The PDK used here is ASAP7 with modified .lib files: the timing, capacitance and power values were changed, while the .lef, .gds and wire RC files are unchanged. All results below are for the modified .lib, and differ from what the original PDK gives.

<file path="src/rtl/score_display.sv">
`default_nettype none
// ============================================================================
// Module   : score_display
// Purpose  : Drives a 4-digit multiplexed 7-segment display from a binary
//            score. A double-dabble FSM converts the score to BCD whenever it
//            changes; a scan counter rotates through the digits, leading zeros
//            are blanked, and an optional blink mode blanks the whole display
//            on alternate phases.
// Ports    : clk       - system clock, rising edge
//            reset     - asynchronous active-high reset
//            score     - 14-bit binary score (values > 9999 show as 9999)
//            blink_en  - 1 = blank the display on alternate blink phases
//            seg       - active-low segments {g,f,e,d,c,b,a}
//            an        - active-low digit enables, an[0] = rightmost digit
//            conv_busy - 1 while a binary-to-BCD conversion is running
// Revision : 1.0 - initial release
// ============================================================================
module score_display #(
    parameter int SCAN_DIV  = 100000,
    parameter int BLINK_DIV = 25000000
) (
    input  logic        clk,
    input  logic        reset,
    input  logic [13:0] score,
    input  logic        blink_en,
    output logic [6:0]  seg,
    output logic [3:0]  an,
    output logic        conv_busy
);

    localparam logic [1:0] c_st_idle  = 2'd0;
    localparam logic [1:0] c_st_shift = 2'd1;
    localparam logic [1:0] c_st_load  = 2'd2;

    localparam int c_scan_w  = (SCAN_DIV  > 1) ? $clog2(SCAN_DIV)  : 1;
    localparam int c_blink_w = (BLINK_DIV > 1) ? $clog2(BLINK_DIV) : 1;
    localparam logic [c_scan_w-1:0]  c_scan_last  = c_scan_w'(SCAN_DIV - 1);
    localparam logic [c_blink_w-1:0] c_blink_last = c_blink_w'(BLINK_DIV - 1);

    // ------------------------------------------------------------------------
    // Binary-to-BCD converter
    // ------------------------------------------------------------------------
    logic [1:0]  r_state;
    logic [13:0] r_last_val;
    logic [13:0] r_shift;
    logic [15:0] r_bcd;
    logic [3:0]  r_bit_cnt;
    logic [15:0] r_digits;
    logic        r_busy;

    logic [13:0] w_clamped;
    logic [15:0] w_bcd_adj;
    logic [29:0] w_dd_next;

    assign w_clamped = (score > 14'd9999) ? 14'd9999 : score;

    // Add-3 correction on every nibble that would overflow past 9 when doubled.
    always_comb begin
        w_bcd_adj = r_bcd;
        for (int i = 0; i < 4; i++) begin
            if (r_bcd[i*4 +: 4] >= 4'd5)
                w_bcd_adj[i*4 +: 4] = r_bcd[i*4 +: 4] + 4'd3;
        end
    end

    // BCD accumulator and binary shift register move left together as one word.
    assign w_dd_next = {w_bcd_adj, r_shift} << 1;

    always_ff @(posedge clk or posedge reset) begin
        if (reset) begin
            r_state    <= c_st_idle;
            r_last_val <= '0;
            r_shift    <= '0;
            r_bcd      <= '0;
            r_bit_cnt  <= '0;
            r_digits   <= '0;
            r_busy     <= 1'b0;
        end else begin
            case (r_state)
                c_st_idle: begin
                    // Compare against the raw score so e.g. 12000 -> 13000
                    // still retriggers, even though both display as 9999.
                    if (score != r_last_val) begin
                        r_last_val <= score;
                        r_shift    <= w_clamped;
                        r_bcd      <= '0;
                        r_bit_cnt  <= '0;
                        r_busy     <= 1'b1;
                        r_state    <= c_st_shift;
                    end
                end
                c_st_shift: begin
                    r_bcd     <= w_dd_next[29:14];
                    r_shift   <= w_dd_next[13:0];
                    r_bit_cnt <= r_bit_cnt + 4'd1;
                    if (r_bit_cnt == 4'd13)
                        r_state <= c_st_load;
                end
                c_st_load: begin
                    r_digits <= r_bcd;
                    r_busy   <= 1'b0;
                    r_state  <= c_st_idle;
                end
                default: begin
                    r_busy  <= 1'b0;
                    r_state <= c_st_idle;
                end
            endcase
        end
    end

    assign conv_busy = r_busy;

    // ------------------------------------------------------------------------
    // Digit scan and blink timing
    // ------------------------------------------------------------------------
    logic [c_scan_w-1:0]  r_scan_cnt;
    logic [1:0]           r_dig_idx;
    logic [c_blink_w-1:0] r_blink_cnt;
    logic                 r_blink_on;

    always_ff @(posedge clk or posedge reset) begin
        if (reset) begin
            r_scan_cnt <= '0;
            r_dig_idx  <= '0;
        end else if (r_scan_cnt == c_scan_last) begin
            r_scan_cnt <= '0;
            r_dig_idx  <= r_dig_idx + 2'd1;
        end else begin
            r_scan_cnt <= r_scan_cnt + c_scan_w'(1);
        end
    end

    always_ff @(posedge clk or posedge reset) begin
        if (reset) begin
            r_blink_cnt <= '0;
            r_blink_on  <= 1'b1;
        end else if (!blink_en) begin
            r_blink_cnt <= '0;
            r_blink_on  <= 1'b1;
        end else if (r_blink_cnt == c_blink_last) begin
            r_blink_cnt <= '0;
            r_blink_on  <= ~r_blink_on;
        end else begin
            r_blink_cnt <= r_blink_cnt + c_blink_w'(1);
        end
    end

    // ------------------------------------------------------------------------
    // Output decode (registered state only; score never reaches seg/an)
    // ------------------------------------------------------------------------
    logic [3:0] w_cur_digit;
    logic [1:0] w_msd;
    logic       w_lz_blank;
    logic [6:0] w_pattern;

    always_comb begin
        case (r_dig_idx)
            2'd0:    w_cur_digit = r_digits[3:0];
            2'd1:    w_cur_digit = r_digits[7:4];
            2'd2:    w_cur_digit = r_digits[11:8];
            default: w_cur_digit = r_digits[15:12];
        endcase
    end

    // Position of the most significant nonzero digit; digit 0 is always shown.
    always_comb begin
        if (r_digits[15:12] != 4'd0)     w_msd = 2'd3;
        else if (r_digits[11:8] != 4'd0) w_msd = 2'd2;
        else if (r_digits[7:4] != 4'd0)  w_msd = 2'd1;
        else                             w_msd = 2'd0;
    end

    assign w_lz_blank = (r_dig_idx > w_msd);

    always_comb begin
        case (w_cur_digit)
            4'd0:    w_pattern = 7'b1000000;
            4'd1:    w_pattern = 7'b1111001;
            4'd2:    w_pattern = 7'b0100100;
            4'd3:    w_pattern = 7'b0110000;
            4'd4:    w_pattern = 7'b0011001;
            4'd5:    w_pattern = 7'b0010010;
            4'd6:    w_pattern = 7'b0000010;
            4'd7:    w_pattern = 7'b1111000;
            4'd8:    w_pattern = 7'b0000000;
            4'd9:    w_pattern = 7'b0010000;
            default: w_pattern = 7'b1111111;
        endcase
    end

    assign seg = w_lz_blank ? 7'b1111111 : w_pattern;
    assign an  = (w_lz_blank || !r_blink_on) ? 4'b1111 : ~(4'b0001 << r_dig_idx);

endmodule
`default_nettype wire
</file>
<file path="config.mk">
export PLATFORM = asap7
export DESIGN_NAME = score_display
export DESIGN_NICKNAME = d
export VERILOG_FILES = /design/src/rtl/score_display.sv
export SDC_FILE = /design/constraint.sdc
export NUM_CORES = 1
export LEC_CHECK = 0
export BC_NLDM_LIB_FILES = /design/modified/asap7sc7p5t_AO_RVT_FF_nldm_211120.lib /design/modified/asap7sc7p5t_INVBUF_RVT_FF_nldm_220122.lib /design/modified/asap7sc7p5t_OA_RVT_FF_nldm_211120.lib /design/modified/asap7sc7p5t_SIMPLE_RVT_FF_nldm_211120.lib /design/modified/asap7sc7p5t_SEQ_RVT_FF_nldm_220123.lib
export BUFFER_PORTS_ARGS = -buffer_cell BUFx2_ASAP7_75t_R
export CAP_MARGIN = 30
export CORE_ASPECT_RATIO = 0.75
export CORE_UTILIZATION = 30
export CORNER = BC
export CTS_BUF_LIST = BUFx4_ASAP7_75t_R
export DETAILED_ROUTE_END_ITERATION = 10
export HOLD_SLACK_MARGIN = 2.0
export PLACE_DENSITY = 0.49
export SLEW_MARGIN = 20
export SYNTH_ARGS = -nofsm -noshare
export SYNTH_HDL_FRONTEND = slang
export SYNTH_SLANG_ARGS = --single-unit
</file>
<file path="constraint.sdc">
# times in ps, capacitances in fF
create_clock -name clk -period 510 [get_ports clk]
set_input_delay 51 -clock clk [delete_from_list [all_inputs] [get_ports clk]]
set_output_delay 51 -clock clk [all_outputs]
set_load 2 [all_outputs]
</file>
<file path="asap7_excerpts/config.mk">
# Excerpt of asap7/config.mk
# The design's config.mk overrides what is set with ?=.
export DONT_USE_CELLS          = *x1p*_ASAP7* *xp*_ASAP7*
export DONT_USE_CELLS          += SDF* ICG*
export MIN_ROUTING_LAYER       ?= M2
export MIN_CLK_ROUTING_LAYER   ?= M4
export MAX_ROUTING_LAYER       ?= M7
</file>
<file path="asap7_excerpts/tech.lef">
# Excerpt of asap7/lef/asap7_tech_1x_201209.lef
LAYER M2
  TYPE ROUTING ;
  DIRECTION HORIZONTAL ;
  WIDTH 0.018 ;
  PITCH 0.045 0.036 ;
END M2
LAYER M3
  TYPE ROUTING ;
  DIRECTION VERTICAL ;
  PITCH 0.036 ;
  WIDTH 0.018 ;
END M3
LAYER M4
  TYPE ROUTING ;
  DIRECTION HORIZONTAL ;
  PITCH 0.048 ;
  WIDTH 0.024 ;
END M4
LAYER M5
  TYPE ROUTING ;
  DIRECTION VERTICAL ;
  PITCH 0.048 ;
  WIDTH 0.024 ;
END M5
LAYER M6
  TYPE ROUTING ;
  DIRECTION HORIZONTAL ;
  PITCH 0.064 ;
  WIDTH 0.032 ;
END M6
LAYER M7
  TYPE ROUTING ;
  DIRECTION VERTICAL ;
  PITCH 0.064 ;
  WIDTH 0.032 ;
  TYPE ROUTING ;
  DIRECTION VERTICAL ;
END M7
# Excerpt of asap7/lef/asap7sc7p5t_28_R_1x_220121a.lef
SITE asap7sc7p5t
  CLASS CORE ;
  SIZE 0.054 BY 0.270 ;
END asap7sc7p5t
</file>
<file path="asap7_excerpts/setRC.tcl">
# Excerpt of asap7/setRC.tcl
# kohm/um and fF/um, for estimates until the routed wires are extracted.
set_layer_rc -layer M2 -resistance 4.62311E-02 -capacitance 1.84542E-01
set_layer_rc -layer M3 -resistance 3.63251E-02 -capacitance 1.53955E-01
set_layer_rc -layer M4 -resistance 2.03083E-02 -capacitance 1.89434E-01
set_layer_rc -layer M5 -resistance 1.93005E-02 -capacitance 1.71593E-01
set_layer_rc -layer M6 -resistance 1.18619E-02 -capacitance 1.76146E-01
set_layer_rc -layer M7 -resistance 1.25311E-02 -capacitance 1.47030E-01
set_wire_rc -signal -resistance 3.23151E-02 -capacitance 1.73323E-01
set_wire_rc -clock -resistance 5.13971E-02 -capacitance 1.44549E-01
</file>
<file path="asap7_excerpts/modified/cells.lib">
/* modified .lib (not the original values) */
/* Excerpt of the modified library that the flow read. Cells: for some kinds of gate, the type with
   the most total area after synthesis of run 1. Some cells of the worst setup path after layout of
   run 1 are included. Delay tables are given for some arcs of that path, cut to the rows and
   columns near its slews and loads. The other tables are samples, cut to their first index points.
   All files have the units and conditions of the first. Everything else is left out. */
/* /design/modified/asap7sc7p5t_AO_RVT_FF_nldm_211120.lib (modified) */
library (asap7sc7p5t_AO_RVT_FF_nldm_211120) {
  delay_model : table_lookup;
  capacitive_load_unit (1,ff);
  leakage_power_unit : "1pW";
  time_unit : "1ps";
  voltage_unit : "1V";
  nom_voltage : 0.77;
  lu_table_template (delay_template_7x7_x1) {
    variable_1 : input_net_transition;
    variable_2 : total_output_net_capacitance;
  }
  power_lut_template (power_template_7x7_x1) {
    variable_1 : input_transition_time;
    variable_2 : total_output_net_capacitance;
  }
  cell (AO211x2_ASAP7_75t_R) {
    area : 0.23328;
    leakage_power () {
      value : 232.009;
    }
    pin (Y) {
      direction : output;
      function : "(A1 * A2) + (B) + (C)";
      timing () {
        related_pin : "A2";
        timing_sense : positive_unate;
        timing_type : combinational;
        cell_fall (delay_template_7x7_x1) {
          index_1 ("5, 10, 20");
          index_2 ("1.44, 2.88, 5.76");
          values ( \
            "24.4007, 27.9359, 33.7924", \
            "25.8954, 29.4206, 35.2861", \
            "28.3401, 31.8794, 37.7498" \
          );
        }
      }
      internal_power () {
        related_pin : "C";
        when : "(!A1 * !A2 * !B)";
        rise_power (power_template_7x7_x1) {
          index_1 ("5, 10, 20");
          index_2 ("1.44, 2.88");
          values ( \
            "0.207895, 0.218105", \
            "0.195859, 0.205322", \
            "0.185017, 0.191199" \
          );
        }
      }
    }
    pin (A1) {
      direction : input;
      capacitance : 1.15889;
    }
    pin (A2) {
      direction : input;
      capacitance : 1.09815;
    }
    pin (B) {
      direction : input;
      capacitance : 1.04839;
    }
    pin (C) {
      direction : input;
      capacitance : 1.09512;
    }
  }
}
/* /design/modified/asap7sc7p5t_INVBUF_RVT_FF_nldm_220122.lib (modified) */
library (asap7sc7p5t_INVBUF_RVT_FF_nldm_211120) {
  lu_table_template (delay_template_7x7_x1) {
    variable_1 : input_net_transition;
    variable_2 : total_output_net_capacitance;
  }
  cell (BUFx2_ASAP7_75t_R) {
    area : 0.0729;
    leakage_power () {
      value : 201.79;
    }
    pin (Y) {
      direction : output;
      function : "A";
      timing () {
        related_pin : "A";
        timing_sense : positive_unate;
        timing_type : combinational;
        cell_fall (delay_template_7x7_x1) {
          index_1 ("10, 20");
          index_2 ("1.44, 2.88, 5.76");
          values ( \
            "14.4317, 16.5553, 20.19", \
            "17.4323, 19.5642, 23.2016" \
          );
        }
      }
    }
    pin (A) {
      direction : input;
      capacitance : 0.744384;
    }
  }
  cell (INVx1_ASAP7_75t_R) {
    area : 0.04374;
    leakage_power () {
      value : 73.3864;
    }
    pin (Y) {
      direction : output;
      function : "!A";
      timing () {
        related_pin : "A";
        timing_sense : negative_unate;
        timing_type : combinational;
        cell_rise (delay_template_7x7_x1) {
          index_1 ("40, 80");
          index_2 ("11.52, 23.04");
          values ( \
            "52.7628, 87.4486", \
            "68.6475, 103.456" \
          );
        }
      }
    }
    pin (A) {
      direction : input;
      capacitance : 0.758925;
    }
  }
}
/* /design/modified/asap7sc7p5t_OA_RVT_FF_nldm_211120.lib (modified) */
library (asap7sc7p5t_OA_RVT_FF_nldm_211120) {
  lu_table_template (delay_template_7x7_x1) {
    variable_1 : input_net_transition;
    variable_2 : total_output_net_capacitance;
  }
  cell (OA211x2_ASAP7_75t_R) {
    area : 0.11664;
    pin (Y) {
      direction : output;
      function : "(A1 * B * C) + (A2 * B * C)";
      timing () {
        related_pin : "A2";
        timing_sense : positive_unate;
        timing_type : combinational;
        cell_fall (delay_template_7x7_x1) {
          index_1 ("80, 160, 320");
          index_2 ("1.44, 2.88");
          values ( \
            "53.2798, 57.122", \
            "69.2259, 73.423", \
            "92.7585, 97.4032" \
          );
        }
      }
    }
    pin (A1) {
      direction : input;
      capacitance : 0.741397;
    }
    pin (A2) {
      direction : input;
      capacitance : 0.781474;
    }
    pin (B) {
      direction : input;
      capacitance : 0.598713;
    }
    pin (C) {
      direction : input;
      capacitance : 0.612748;
    }
  }
  cell (OA21x2_ASAP7_75t_R) {
    area : 0.10206;
    leakage_power () {
      value : 195.348;
    }
    pin (Y) {
      direction : output;
      function : "(A1 * B) + (A2 * B)";
    }
    pin (A1) {
      direction : input;
      capacitance : 0.847149;
    }
    pin (A2) {
      direction : input;
      capacitance : 0.888431;
    }
    pin (B) {
      direction : input;
      capacitance : 0.87176;
    }
  }
}
/* /design/modified/asap7sc7p5t_SIMPLE_RVT_FF_nldm_211120.lib (modified) */
library (asap7sc7p5t_SIMPLE_RVT_FF_nldm_250407) {
  lu_table_template (delay_template_7x7) {
    variable_1 : input_net_transition;
    variable_2 : total_output_net_capacitance;
  }
  power_lut_template (power_template_7x7) {
    variable_1 : input_transition_time;
    variable_2 : total_output_net_capacitance;
  }
  cell (AND3x1_ASAP7_75t_R) {
    area : 0.08748;
    cell_leakage_power : 176.037;
    leakage_power () {
      value : 176.037;
    }
    pin (Y) {
      direction : output;
      function : "(A * B * C)";
      timing () {
        related_pin : "A";
        timing_sense : positive_unate;
        timing_type : combinational;
        cell_rise (delay_template_7x7) {
          index_1 ("5, 10, 20");
          index_2 ("0.72, 1.44, 2.88");
          values ( \
            "16.0344, 18.6404, 23.0903", \
            "17.3127, 19.9042, 24.3472", \
            "19.8466, 22.4517, 26.9087" \
          );
        }
      }
    }
    pin (A) {
      direction : input;
      capacitance : 0.646789;
    }
    pin (B) {
      direction : input;
      capacitance : 0.606323;
    }
    pin (C) {
      direction : input;
      capacitance : 0.638963;
    }
  }
  cell (NAND2x1_ASAP7_75t_R) {
    area : 0.08748;
    cell_leakage_power : 181.827;
    leakage_power () {
      value : 181.827;
    }
    pin (Y) {
      direction : output;
      function : "(!A) + (!B)";
      timing () {
        related_pin : "A";
        timing_sense : negative_unate;
        timing_type : combinational;
        cell_rise (delay_template_7x7) {
          index_1 ("5, 10");
          index_2 ("0.72, 1.44, 2.88");
          values ( \
            "10.0039, 12.5868, 17.6076", \
            "12.1182, 14.7166, 19.7716" \
          );
        }
      }
      internal_power () {
        related_pin : "B";
        rise_power (power_template_7x7) {
          index_1 ("5, 10, 20");
          index_2 ("0.72, 1.44");
          values ( \
            "0.287481, 0.31431", \
            "0.2622, 0.285476", \
            "0.253262, 0.267187" \
          );
        }
      }
    }
    pin (A) {
      direction : input;
      capacitance : 0.981872;
    }
    pin (B) {
      direction : input;
      capacitance : 0.9833;
    }
  }
  cell (NOR2x1_ASAP7_75t_R) {
    area : 0.08748;
    cell_leakage_power : 92.2045;
    leakage_power () {
      value : 92.2045;
    }
    pin (Y) {
      direction : output;
      function : "(!A * !B)";
      timing () {
        related_pin : "A";
        timing_sense : negative_unate;
        timing_type : combinational;
        cell_rise (delay_template_7x7) {
          index_1 ("5, 10");
          index_2 ("0.72, 1.44");
          values ( \
            "6.10934, 7.81028", \
            "7.20671, 8.96194" \
          );
        }
      }
    }
    pin (A) {
      direction : input;
      capacitance : 1.07855;
    }
    pin (B) {
      direction : input;
      capacitance : 1.09315;
    }
  }
  cell (OR4x1_ASAP7_75t_R) {
    area : 0.10206;
    cell_leakage_power : 193.261;
    leakage_power () {
      value : 193.261;
    }
    pin (Y) {
      direction : output;
      function : "(A) + (B) + (C) + (D)";
      timing () {
        related_pin : "A";
        timing_sense : positive_unate;
        timing_type : combinational;
        cell_rise (delay_template_7x7) {
          index_1 ("5, 10, 20");
          index_2 ("0.72, 1.44");
          values ( \
            "10.7739, 12.9985", \
            "12.3133, 14.5406", \
            "14.4354, 16.707" \
          );
        }
      }
    }
    pin (A) {
      direction : input;
      capacitance : 0.722623;
    }
    pin (B) {
      direction : input;
      capacitance : 0.67501;
    }
    pin (C) {
      direction : input;
      capacitance : 0.673567;
    }
    pin (D) {
      direction : input;
      capacitance : 0.693487;
    }
  }
  cell (TIEHIx1_ASAP7_75t_R) {
    area : 0.04374;
    cell_leakage_power : 1.52213;
    leakage_power () {
      value : 1.52213;
    }
    pin (H) {
      direction : output;
      function : "1";
    }
  }
  cell (XNOR2x2_ASAP7_75t_R) {
    area : 0.16038;
    cell_leakage_power : 254.702;
    leakage_power () {
      value : 254.702;
    }
    pin (Y) {
      direction : output;
      function : "(A * B) + (!A * !B)";
      timing () {
        related_pin : "A";
        timing_sense : non_unate;
        timing_type : combinational;
        cell_rise (delay_template_7x7) {
          index_1 ("5, 10");
          index_2 ("1.44, 2.88");
          values ( \
            "28.4074, 31.5137", \
            "29.9903, 33.104" \
          );
        }
      }
    }
    pin (A) {
      direction : input;
      capacitance : 1.23375;
    }
    pin (B) {
      direction : input;
      capacitance : 1.15635;
    }
  }
}
/* /design/modified/asap7sc7p5t_SEQ_RVT_FF_nldm_220123.lib (modified) */
library (asap7sc7p5t_SEQ_RVT_FF_nldm_220123) {
  lu_table_template (delay_template_7x7) {
    variable_1 : input_net_transition;
    variable_2 : total_output_net_capacitance;
  }
  power_lut_template (passive_power_template_7x1) {
    variable_1 : input_transition_time;
  }
  cell (DFFASRHQNx1_ASAP7_75t_R) {
    area : 0.37908;
    leakage_power () {
      value : 442.357;
    }
    pin (QN) {
      direction : output;
      function : "IQN";
      timing () {
        related_pin : "CLK";
        timing_sense : non_unate;
        timing_type : rising_edge;
        cell_fall (delay_template_7x7) {
          index_1 ("10, 20, 40");
          index_2 ("11.52, 23.04, 46.08");
          values ( \
            "62.4411, 85.9936, 131.532", \
            "64.8231, 88.3711, 133.882", \
            "68.3548, 91.9317, 137.485" \
          );
        }
      }
    }
    pin (CLK) {
      direction : input;
      capacitance : 0.659129;
      internal_power () {
        when : "(!D * !RESETN * !SETN * !QN)";
        rise_power (passive_power_template_7x1) {
          index_1 ("5, 10");
          values ( \
            "0.54189, 0.534049" \
          );
        }
      }
    }
    pin (D) {
      direction : input;
      capacitance : 0.816692;
    }
    pin (RESETN) {
      direction : input;
      capacitance : 1.05181;
    }
    pin (SETN) {
      direction : input;
      capacitance : 1.52544;
    }
    ff (IQN,IQNN) {
      clear : "!SETN";
      clocked_on : "CLK";
      next_state : "!D";
      preset : "!RESETN";
    }
  }
}
</file>
# results with the modified .lib
## Yosys cells after proc, flatten, opt, wreduce, memory -nomap -nowiden

Memories as Yosys holds them, arrays and structs flattened.
Index checks and enable logic that the tools add are counted.

| word-level totals | value |
|---|---|
| flip-flop bits (word level) | 112 |
| memory bits (read-only) | 112 |
| bits of input ports | 17 |
| output and inout port bits | 12 |
| memories kept | 1 |

Memory list:

| name | words | bits a word | rd ports | clocked after memory_dff | wr ports | RTL line | source |
|---|---|---|---|---|---|---|---|
| (no name shown) | 16 | 7 | 1 | 0 | 0 | 177 | `case (w_cur_digit)` |

| operators by class | value |
|---|---|
| add/subtract/negate cells | 8 |
| order comparisons | 6 |
| equality and inequality tests | 11 |
| shift-type cells | 1 |
| mux-type cells | 27 |
| bitwise gates (word level) | 3 |
| reduce and logical (&&, ||, !) cells | 12 |

Operators with widths:

| operator | count |
|---|---|
| 25-bit 2-to-1 mux | 2 |
| 16-bit one-hot mux with 2 select lines | 1 |
| 14-bit 2-to-1 mux | 2 |
| 14-bit one-hot mux with 2 select lines | 1 |
| 25-bit by 1-bit adder with 25-bit output, second input constant | 1 |
| 25-bit equality test, second input constant | 1 |
| 4-bit 2-to-1 mux | 5 |
| 17-bit by 1-bit adder with 17-bit output, second input constant | 1 |
| 17-bit equality test, second input constant | 1 |
| 17-bit 2-to-1 mux | 1 |
| 4-bit by 3-bit >= comparator with 1-bit output, second input constant | 4 |
| 16-bit 2-to-1 mux | 1 |
| 14-bit > comparator, second input constant | 1 |
| 14-bit != test | 1 |
| 4-bit by 2-bit adder with 4-bit output, second input constant | 3 |
| 4-bit one-hot mux with 3 select lines | 1 |
| 4-bit nonzero test | 3 |
| 2-bit 2-to-1 mux | 4 |
| 4-bit one-hot mux with 2 select lines | 1 |
| 2-bit AND reduction | 4 |
| 7-bit 2-to-1 mux | 1 |
| 4-bit by 1-bit adder with 4-bit output, second input constant | 1 |
| 2-bit by 1-bit equality test with 1-bit output, second input constant | 2 |
| 2-bit equality test, second input constant | 2 |
| 17 further kinds | 23 |

## Logic depth before layout (Yosys ltp)

Gate-level depths: netlist of run 1.

| logic depth | value |
|---|---|
| depth in word-level cells | 7 |
| depth in mapped cells | 7 |
| mapped depth without buffers | 5 |

## Least setup slack after synthesis of run 1

No wires, ideal clock.

| timing | value |
|---|---|
| kind | flip-flop to output port |
| start point | reg r_dig_idx[0] |
| end point | out seg[1] |
| arrival time | 227.1 ps |
| data required time | 459.0 ps |
| path slack | 231.9 ps |
| stages on the path, launching flop included | 7 |
| buffers on the path | 1 |
| path through | DFFASRHQNx1 -> INVx1 -> BUFx3 -> AO21x1 -> OA211x2 -> AO21x1 -> AO21x1 |

| on the way | value |
|---|---|
| word-level cells in the longest chain between the ends | 4 |

Ends and longest elaborated chain:

| item | RTL line | source |
|---|---|---|
| start: declaration | 118 | `logic [1:0] r_dig_idx;` |
| start signal: assignment | 128 | `r_dig_idx <= r_dig_idx + 2'd1;` |
| 2-bit equality test (tied with other cells) | 158 | `case (r_dig_idx)` |
| 4-bit one-hot mux with 3 select lines | 158 |  |
| memory read 16 x 7 bit | - |  |
| 7-bit 2-to-1 mux * | 192 | `assign seg = w_lz_blank ? 7'b1111111 : w_pattern;` |
| end: declaration | 26 | `output logic [6:0] seg,` |

Mark *: on every way between the ends. The rest lies on a longest branch, timed or not.

## Final worst setup path of run 1

| timing | value |
|---|---|
| start point | reg r_dig_idx[0] |
| end point | out seg[3] |

The elaborated chain is that of the path after synthesis.

## Cells and area after synthesis of run 1, for the excerpt's cell types

Instances and area:

| library cell | count | area of all instances (um2) |
|---|---|---|
| DFFASRHQNx1 | 112 | 42.457 |
| AO211x2 | 18 | 4.199 |
| NAND2x1 | 42 | 3.674 |
| OA21x2 | 32 | 3.266 |
| AND3x1 | 36 | 3.149 |
| XNOR2x2 | 18 | 2.887 |
| INVx1 | 55 | 2.406 |
| OR4x1 | 21 | 2.143 |
| OA211x2 | 12 | 1.400 |
| BUFx2 | 19 | 1.385 |
| NOR2x1 | 13 | 1.137 |
| TIEHIx1 | 1 | 0.044 |
| types not in the excerpt (30) | 224 | 24.786 |
| total | 603 | 92.933 |

## Cell delays on the worst setup path of the routed design of run 1

With extracted wires. A load is pins plus wire; the timer also models wire resistance, so a delay can differ from the table's value at that load.

| start of the path | value |
|---|---|
| kind | flip-flop to output port |
| clock arrival at the launching flip-flop | 51.8 ps |

Arc by arc:

| library cell | timing arc | transitions | wire delay to the input (ps) | input transition (ps) | output load (fF) | arc delay (ps) |
|---|---|---|---|---|---|---|
| DFFASRHQNx1 | CLK to QN | rise to fall | 0.0 | 29.4 | 14.39 | 71.7 |
| INVx1 | A to Y | fall to rise | 0.9 | 72.1 | 13.14 | 69.7 |
| AOI211x1 | A2 to Y | rise to fall | 0.9 | 104.6 | 3.51 | 66.8 |
| OA211x2 | A2 to Y | fall to fall | 0.5 | 83.8 | 1.88 | 55.2 |
| AO211x2 | A2 to Y | fall to fall | 0.2 | 17.3 | 0.79 | 26.1 |
| AO21x1 | A2 to Y | fall to fall | 0.1 | 8.7 | 0.96 | 21.6 |
| BUFx2 | A to Y | fall to fall | 0.1 | 12.3 | 2.32 | 16.3 |

| end of the path | value |
|---|---|
| arrival time | 382.1 ps |
| data required time | 459.0 ps |
| path slack | 76.9 ps |

# results with the modified .lib
==> results.json, run 1 <==
{
  "outcome": "finished, final reports clean",
  "cts-resized-gates": 0,
  "layout.nets": 748,
  "ys_async_sr_fraction": 1.00,
  "grt_max_degree": 102,
  "ant_nets": 0,
  "viasPerCell": 7.24,
  "tightest_slew_ps": 243,
  "fp-row-count": 56,
  "firstDrtPassIters": 3,
  "syn_area_um2": 92.9,
  "start_util": 0.304,
  "fin_skew_ps": 6.61,
  "min_period_over_period": 0.849,
  "grt_pass1_vias": 5510,
  "grt_util_all_layers": 0.0557,
  "yosysWarnings": 1,
  "dieArea_um2": 385,
  "crit_required_ps": 459,
  "cts_tree": "built",
  "max_slew_margin": 0.241,
  "cts_setup_buffers": 0,
  "p_leak_nw": 103,
  "critPathKind": "reg -> out",
  "regToRegSetupSlack_ps": 177,
  "synth_comb_area_leader": "compound AO/OA/AOI/OAI gates",
  "synth_compound_area_frac": 0.250,
  "power_w": 0.00170,
  "drtIter0Drc": 156,
  "setup-tns-final_ps": 0,
  "gp_congestion": 0.548,
  "netlist_instances": 603,
  "antenna_cells": 0,
  "synthSimpleGateAreaFrac": 0.187,
  "cp_max_fo": 16,
  "die_w_um": 22.3,
  "cts-root-buf": "BUFx4",
  "grt_pass1_wl_um": 2850,
  "ir_drop_v": 0.00369,
  "synth-xor-area-share": 0.0518,
  "ios": 29,
  "io_buffers": 28,
  "period_needed_ps": 433,
  "instances_no_fill": 848,
  "detail_route.wl_per_cell_um": 2.07,
  "synth_fa_ha_area_frac": 0,
  "pwr_density_cell_nw_per_um2": 16400,
  "setup_viol": 0,
  "numCtsBuffers": 9,
  "report.final.slew_viol_count": 0,
  "coreArea_um2": 306,
  "place_ws_ps": 136,
  "cts_sinks": 112,
  "holdBufCountCts": 0,
  "synthDistinctLibCells": 42,
  "drive_gt1_frac": 0.260,
  "dp.cells": 830,
  "wl_um": 1760,
  "num_vias": 6138,
  "max_freq_mhz": 2310,
  "synth_flop_cell": "DFFASRHQNx1",
  "endpoint": "seg[3]",
  "rr_endpoint": "r_shift[12]",
  "synth.avg_cell_area_um2": 0.154,
  "layout_setup_ws_ps": 76.9,
  "drc_errors": 0,
  "final-hold-violation-count": 0,
  "ys_seq_area_frac": 0.457,
  "start_kind": "flop",
  "hold_path.class": "in -> async",
  "r2r_cells": 5,
  "arrival_ps": 382,
  "synth_seq_cells": 112,
  "grt_overflow_total": 0,
  "cts.htree.levels": 3,
  "clk_latency_ps": 56,
  "cts_max_path_buffers": 2,
  "critPathCaptureType": "primary output",
  "die_h_um": 17.2,
  "hpwl_um": 1210,
  "clk_pin_slew_ps": 31,
  "maxCapViolCount": 0,
  "rr_startpoint": "r_state[0]",
  "area_growth_pct": 11.8,
  "grt_setup_unrepaired": "false",
  "crit_start": "r_dig_idx[0]"
}
## logic make-up (layout without fill, tap and decap cells)
logic type / count (synthesis) / count (layout)
AOI/OAI and AO/OA: 187 / 187
xor gates and xnor gates: 30 / 30
buffers and inverters: 85 / 107
DFF: 112 / 112
other: 1 / 112
and+or+nand+nor: 188 / 188
## metal layers
layer  wire length [um]  up-vias  track usage
M1                    -     2287            -
M2                  789     3565        0.144
M3                  823      270        0.102
M4                  130       16       0.0184
M5                   16        0      0.00882
M6                    0        0            0
M7                    0        -            0
## metrics by stage
stage               cell area, um^2  hold slack (ps)  utilization
floorplan                      97.8             37.3            -
global placement                101             39.1        0.330
detailed placement              101             40.2        0.330
CTS                             103             2.33        0.338
global route                    104             12.8        0.339
finish                          104             14.6        0.339
## critical path, stage by stage, from the launching register on
cell and delay, ps:
DFFASRHQNx1 72, INVx1 70, AOI211x1 67, OA211x2 55, AO211x2 26, AO21x1 22, BUFx2 16
## synthesized netlist by cell type, drive strengths merged, types with 2 or more instances
cell type / instances / area [um^2]
AO21: 46 / 4.02
AND4: 9 / 0.919
AO22: 3 / 0.423
NOR2: 13 / 1.14
AOI21: 14 / 1.63
OR2: 15 / 1.31
OR3: 18 / 1.57
AOI211: 4 / 0.700
AND3: 36 / 3.15
AO32: 10 / 1.17
OR4: 21 / 2.14
OAI22: 16 / 2.33
AO221: 2 / 0.306
XOR2: 12 / 1.92
INV: 56 / 2.46
NAND2: 43 / 3.82
DFFASRHQN: 112 / 42.5
BUF: 29 / 2.49
OAI21: 25 / 2.92
AND5: 2 / 0.233
AO211: 18 / 4.20
OA211: 12 / 1.40
OR5: 7 / 0.831
NOR3: 2 / 0.321
XNOR2: 18 / 2.89
AND2: 22 / 1.98
OA21: 32 / 3.27
AO222: 2 / 0.350
## flip-flops by register name, summed over array words and instances (netlist names), 4 cells and up
name         count
r_bit_cnt        4
r_scan_cnt      17
r_digits        16
r_blink_cnt     25
r_last_val      14
r_bcd           16
r_shift         14
## worst min-delay path by stage
stage                       start               to  slack [ps]  depth (start not counted)
CTS                         reset  r_blink_cnt[22]           2                          2
finish                      reset  r_blink_cnt[22]          15                          3
floorplan           r_scan_cnt[0]    r_scan_cnt[0]          37                          0
global placement    r_scan_cnt[0]    r_scan_cnt[0]          39                          0
detailed placement    r_digits[2]      r_digits[2]          40                          1
global route                reset  r_blink_cnt[20]          13                          3
## placed cells by master (no fill, tap or decap), types with 2 or more instances in the layout
cell	instances
BUFx2	29
BUFx4	9
OR5x1	6
BUFx3	3
AND5x1	2
CKINVDCx8	2
AOI211x1	4
OAI21x1	25
INVx1	54
AO22x2	2
OR4x1	21
AO21x1	46
AO222x2	2
AND3x1	36
AND2x2	21
OR2x2	15
XOR2x2	12
OA21x2	32
AO211x2	18
OA211x2	12
INVx3	3
NOR3x1	2
AOI21x1	14
BUFx6f	2
TIEHIx1	112
XNOR2x2	18
OAI22x1	16
NAND2x1	42
OR3x1	18
DFFASRHQNx1	112
AND4x1	9
NOR2x1	13
AO32x1	10
## power by group
part	internal, W	switching (W)
Clock	0.0000637	0.000152
Combinational	0.000409	0.000295
Sequential	0.000650	0.000133
Total	0.00112	0.000580
## layout make-up
type	count	area [um^2]
Clock buffer	9	0.919
Clock inverter	7	1.30
Fill cell	1399	202
Inverter	56	2.49
Multi-Input combinational cell	405	45.5
Sequential cell	112	42.5
Tap cell	112	3.27
Tie cell	112	4.90
Timing Repair Buffer	35	3.11
No activity file was read; power rests on OpenSTA's default activity.
==> run 2, diff against run 1 <==
==> constraint.sdc (replaced) <==
# times in ps, capacitances in fF
create_clock -name clk -period 430 [get_ports clk]
set_input_delay 43 -clock clk [delete_from_list [all_inputs] [get_ports clk]]
set_output_delay 43 -clock clk [all_outputs]
set_load 2 [all_outputs]
# results with the modified .lib
==> results.json, run 2 (same netlist as run 1, synthesis figures left out) <==
{
  "setup-tns-final_ps": 0,
  "coreArea_um2": 306,
  "gp_congestion": 0.550,
  "start_kind": "flop",
  "ant_nets": 0,
  "rr_startpoint": "r_last_val[11]",
  "firstDrtPassIters": 4,
  "wl_um": 1740,
  "cts_max_path_buffers": 2,
  "period_needed_ps": 391,
  "crit_required_ps": 387,
  "final-hold-violation-count": 0,
  "clk_pin_slew_ps": 31,
  "setup_viol": 0,
  "cts_setup_buffers": 0,
  "grt_overflow_total": 0,
  "place_area_um2": 101,
  "pwr_density_cell_nw_per_um2": 19400,
  "cts_tree": "built",
  "num_vias": 6229,
  "r2r_cells": 5,
  "max_freq_mhz": 2560,
  "drt-m2-wl_um": 796,
  "rr_endpoint": "r_bit_cnt[1]",
  "grt_util_all_layers": 0.0551,
  "regMostFlops": "r_blink_cnt",
  "critPathKind": "reg -> out",
  "ios": 29,
  "cts.htree.levels": 3,
  "grt_setup_unrepaired": "false",
  "dieArea_um2": 385,
  "drtIter0Drc": 146,
  "grt_max_degree": 67,
  "layout.nets": 750,
  "min_period_over_period": 0.910,
  "hold_path.class": "in -> async",
  "grt_pass1_wl_um": 2830,
  "p_leak_nw": 102,
  "hpwl_um": 1220,
  "cts_sinks": 112,
  "ir_drop_v": 0.00405,
  "grt_pass1_vias": 5636,
  "wl_m4_um": 122,
  "cts-root-buf": "BUFx4",
  "clk_latency_ps": 56,
  "regToRegSetupSlack_ps": 108,
  "largest_reg_flops": 25,
  "drive_gt1_frac": 0.263,
  "report.final.slew_viol_count": 0,
  "numCtsBuffers": 9,
  "io_buffers": 28,
  "final_cell_mix": "DFFASRHQNx1, TIEHIx1, INVx1",
  "critPathCaptureType": "primary output",
  "arrival_ps": 348,
  "final_cell_area_um2": 104,
  "drc_errors": 0,
  "start_util": 0.304,
  "routed-wl-m3_um": 804,
  "layout_setup_ws_ps": 38.9,
  "tightest_slew_ps": 226,
  "detail_route.wl_per_cell_um": 2.05,
  "area_growth_pct": 11.6,
  "fin_skew_ps": 6.09,
  "viasPerCell": 7.33,
  "antenna_cells": 0,
  "maxCapViolCount": 0,
  "outcome": "finished, final reports clean",
  "place_ws_ps": 62.6,
  "fp-row-count": 56,
  "die_w_um": 22.3,
  "top_regs": "r_blink_cnt x25, r_scan_cnt x17",
  "cp_max_fo": 16,
  "max_slew_margin": 0.294,
  "die_h_um": 17.2
}
[run 2: cell types whose count changed in the layout (fill, tap and decap cells not counted), sizes merged]
cell / delta
BUF: +2
[run 2: through the flow]
step / hold slack, ps / instances / total power [W] / util
2_1_floorplan: 37.3 / 714 / 0.00169 / -
3_3_place_gp: 39.7 / 833 / 0.00177 / 0.331
3_5_place_dp: 40.7 / 833 / 0.00178 / 0.331
4_1_cts: 8.34 / 850 / 0.00202 / 0.339
5_1_grt: 7.07 / 850 / 0.00207 / 0.339
6_report: 9.12 / 850 / 0.00201 / 0.339
[run 2: worst max-delay path: stages (launching register included)]
cell and delay (ps):
DFFASRHQNx1 72, INVx2 48, AOI211x1 56, OA211x2 52, AO211x2 26, AO21x1 22
BUFx2 16
[run 2: metal layers]
metal / GRT usage / share of wire
M2: 0.142 / 0.46
M3: 0.102 / 0.46
M4: 0.0179 / 0.070
M5: 0.00903 / 0.0098
M6: 0 / 0
M7: 0 / 0
[run 2: worst max-delay path by stage]
stage                  from  endpoint  slack, ps  depth (start not counted)
2_1_floorplan  r_dig_idx[0]    seg[1]        160                          6
4_1_cts        r_dig_idx[0]    seg[3]          2                          6
3_3_place_gp   r_dig_idx[0]    seg[3]         71                          6
3_5_place_dp   r_dig_idx[0]    seg[3]         63                          6
5_1_grt        r_dig_idx[0]    seg[3]         26                          6
6_report       r_dig_idx[0]    seg[3]         39                          6
[run 2: repair_timing]
| item | CTS | global route |
|---|---|---|
| hold endpoints to repair | 12 | 0 |
| hold buffers | 1 | 0 |
| endpoints found under the setup margin | 0 | 1 |
| resized for setup | 0 | 1 |
[run 2: layout make-up]
class | instances | area [um^2]
Fill cell | 1428 | 202
Multi-Input combinational cell | 405 | 45.5
Sequential cell | 112 | 42.5
Tie cell | 112 | 4.90
Tap cell | 112 | 3.27
Timing Repair Buffer | 37 | 2.87
Inverter | 56 | 2.51
Clock inverter | 7 | 1.34
Clock buffer | 9 | 0.919
[run 2: report_power, final]
| group | switching, W | internal (W) |
|---|---|---|
| registers | 0.000145 | 0.000771 |
| clock network | 0.000180 | 0.0000753 |
| logic | 0.000360 | 0.000483 |
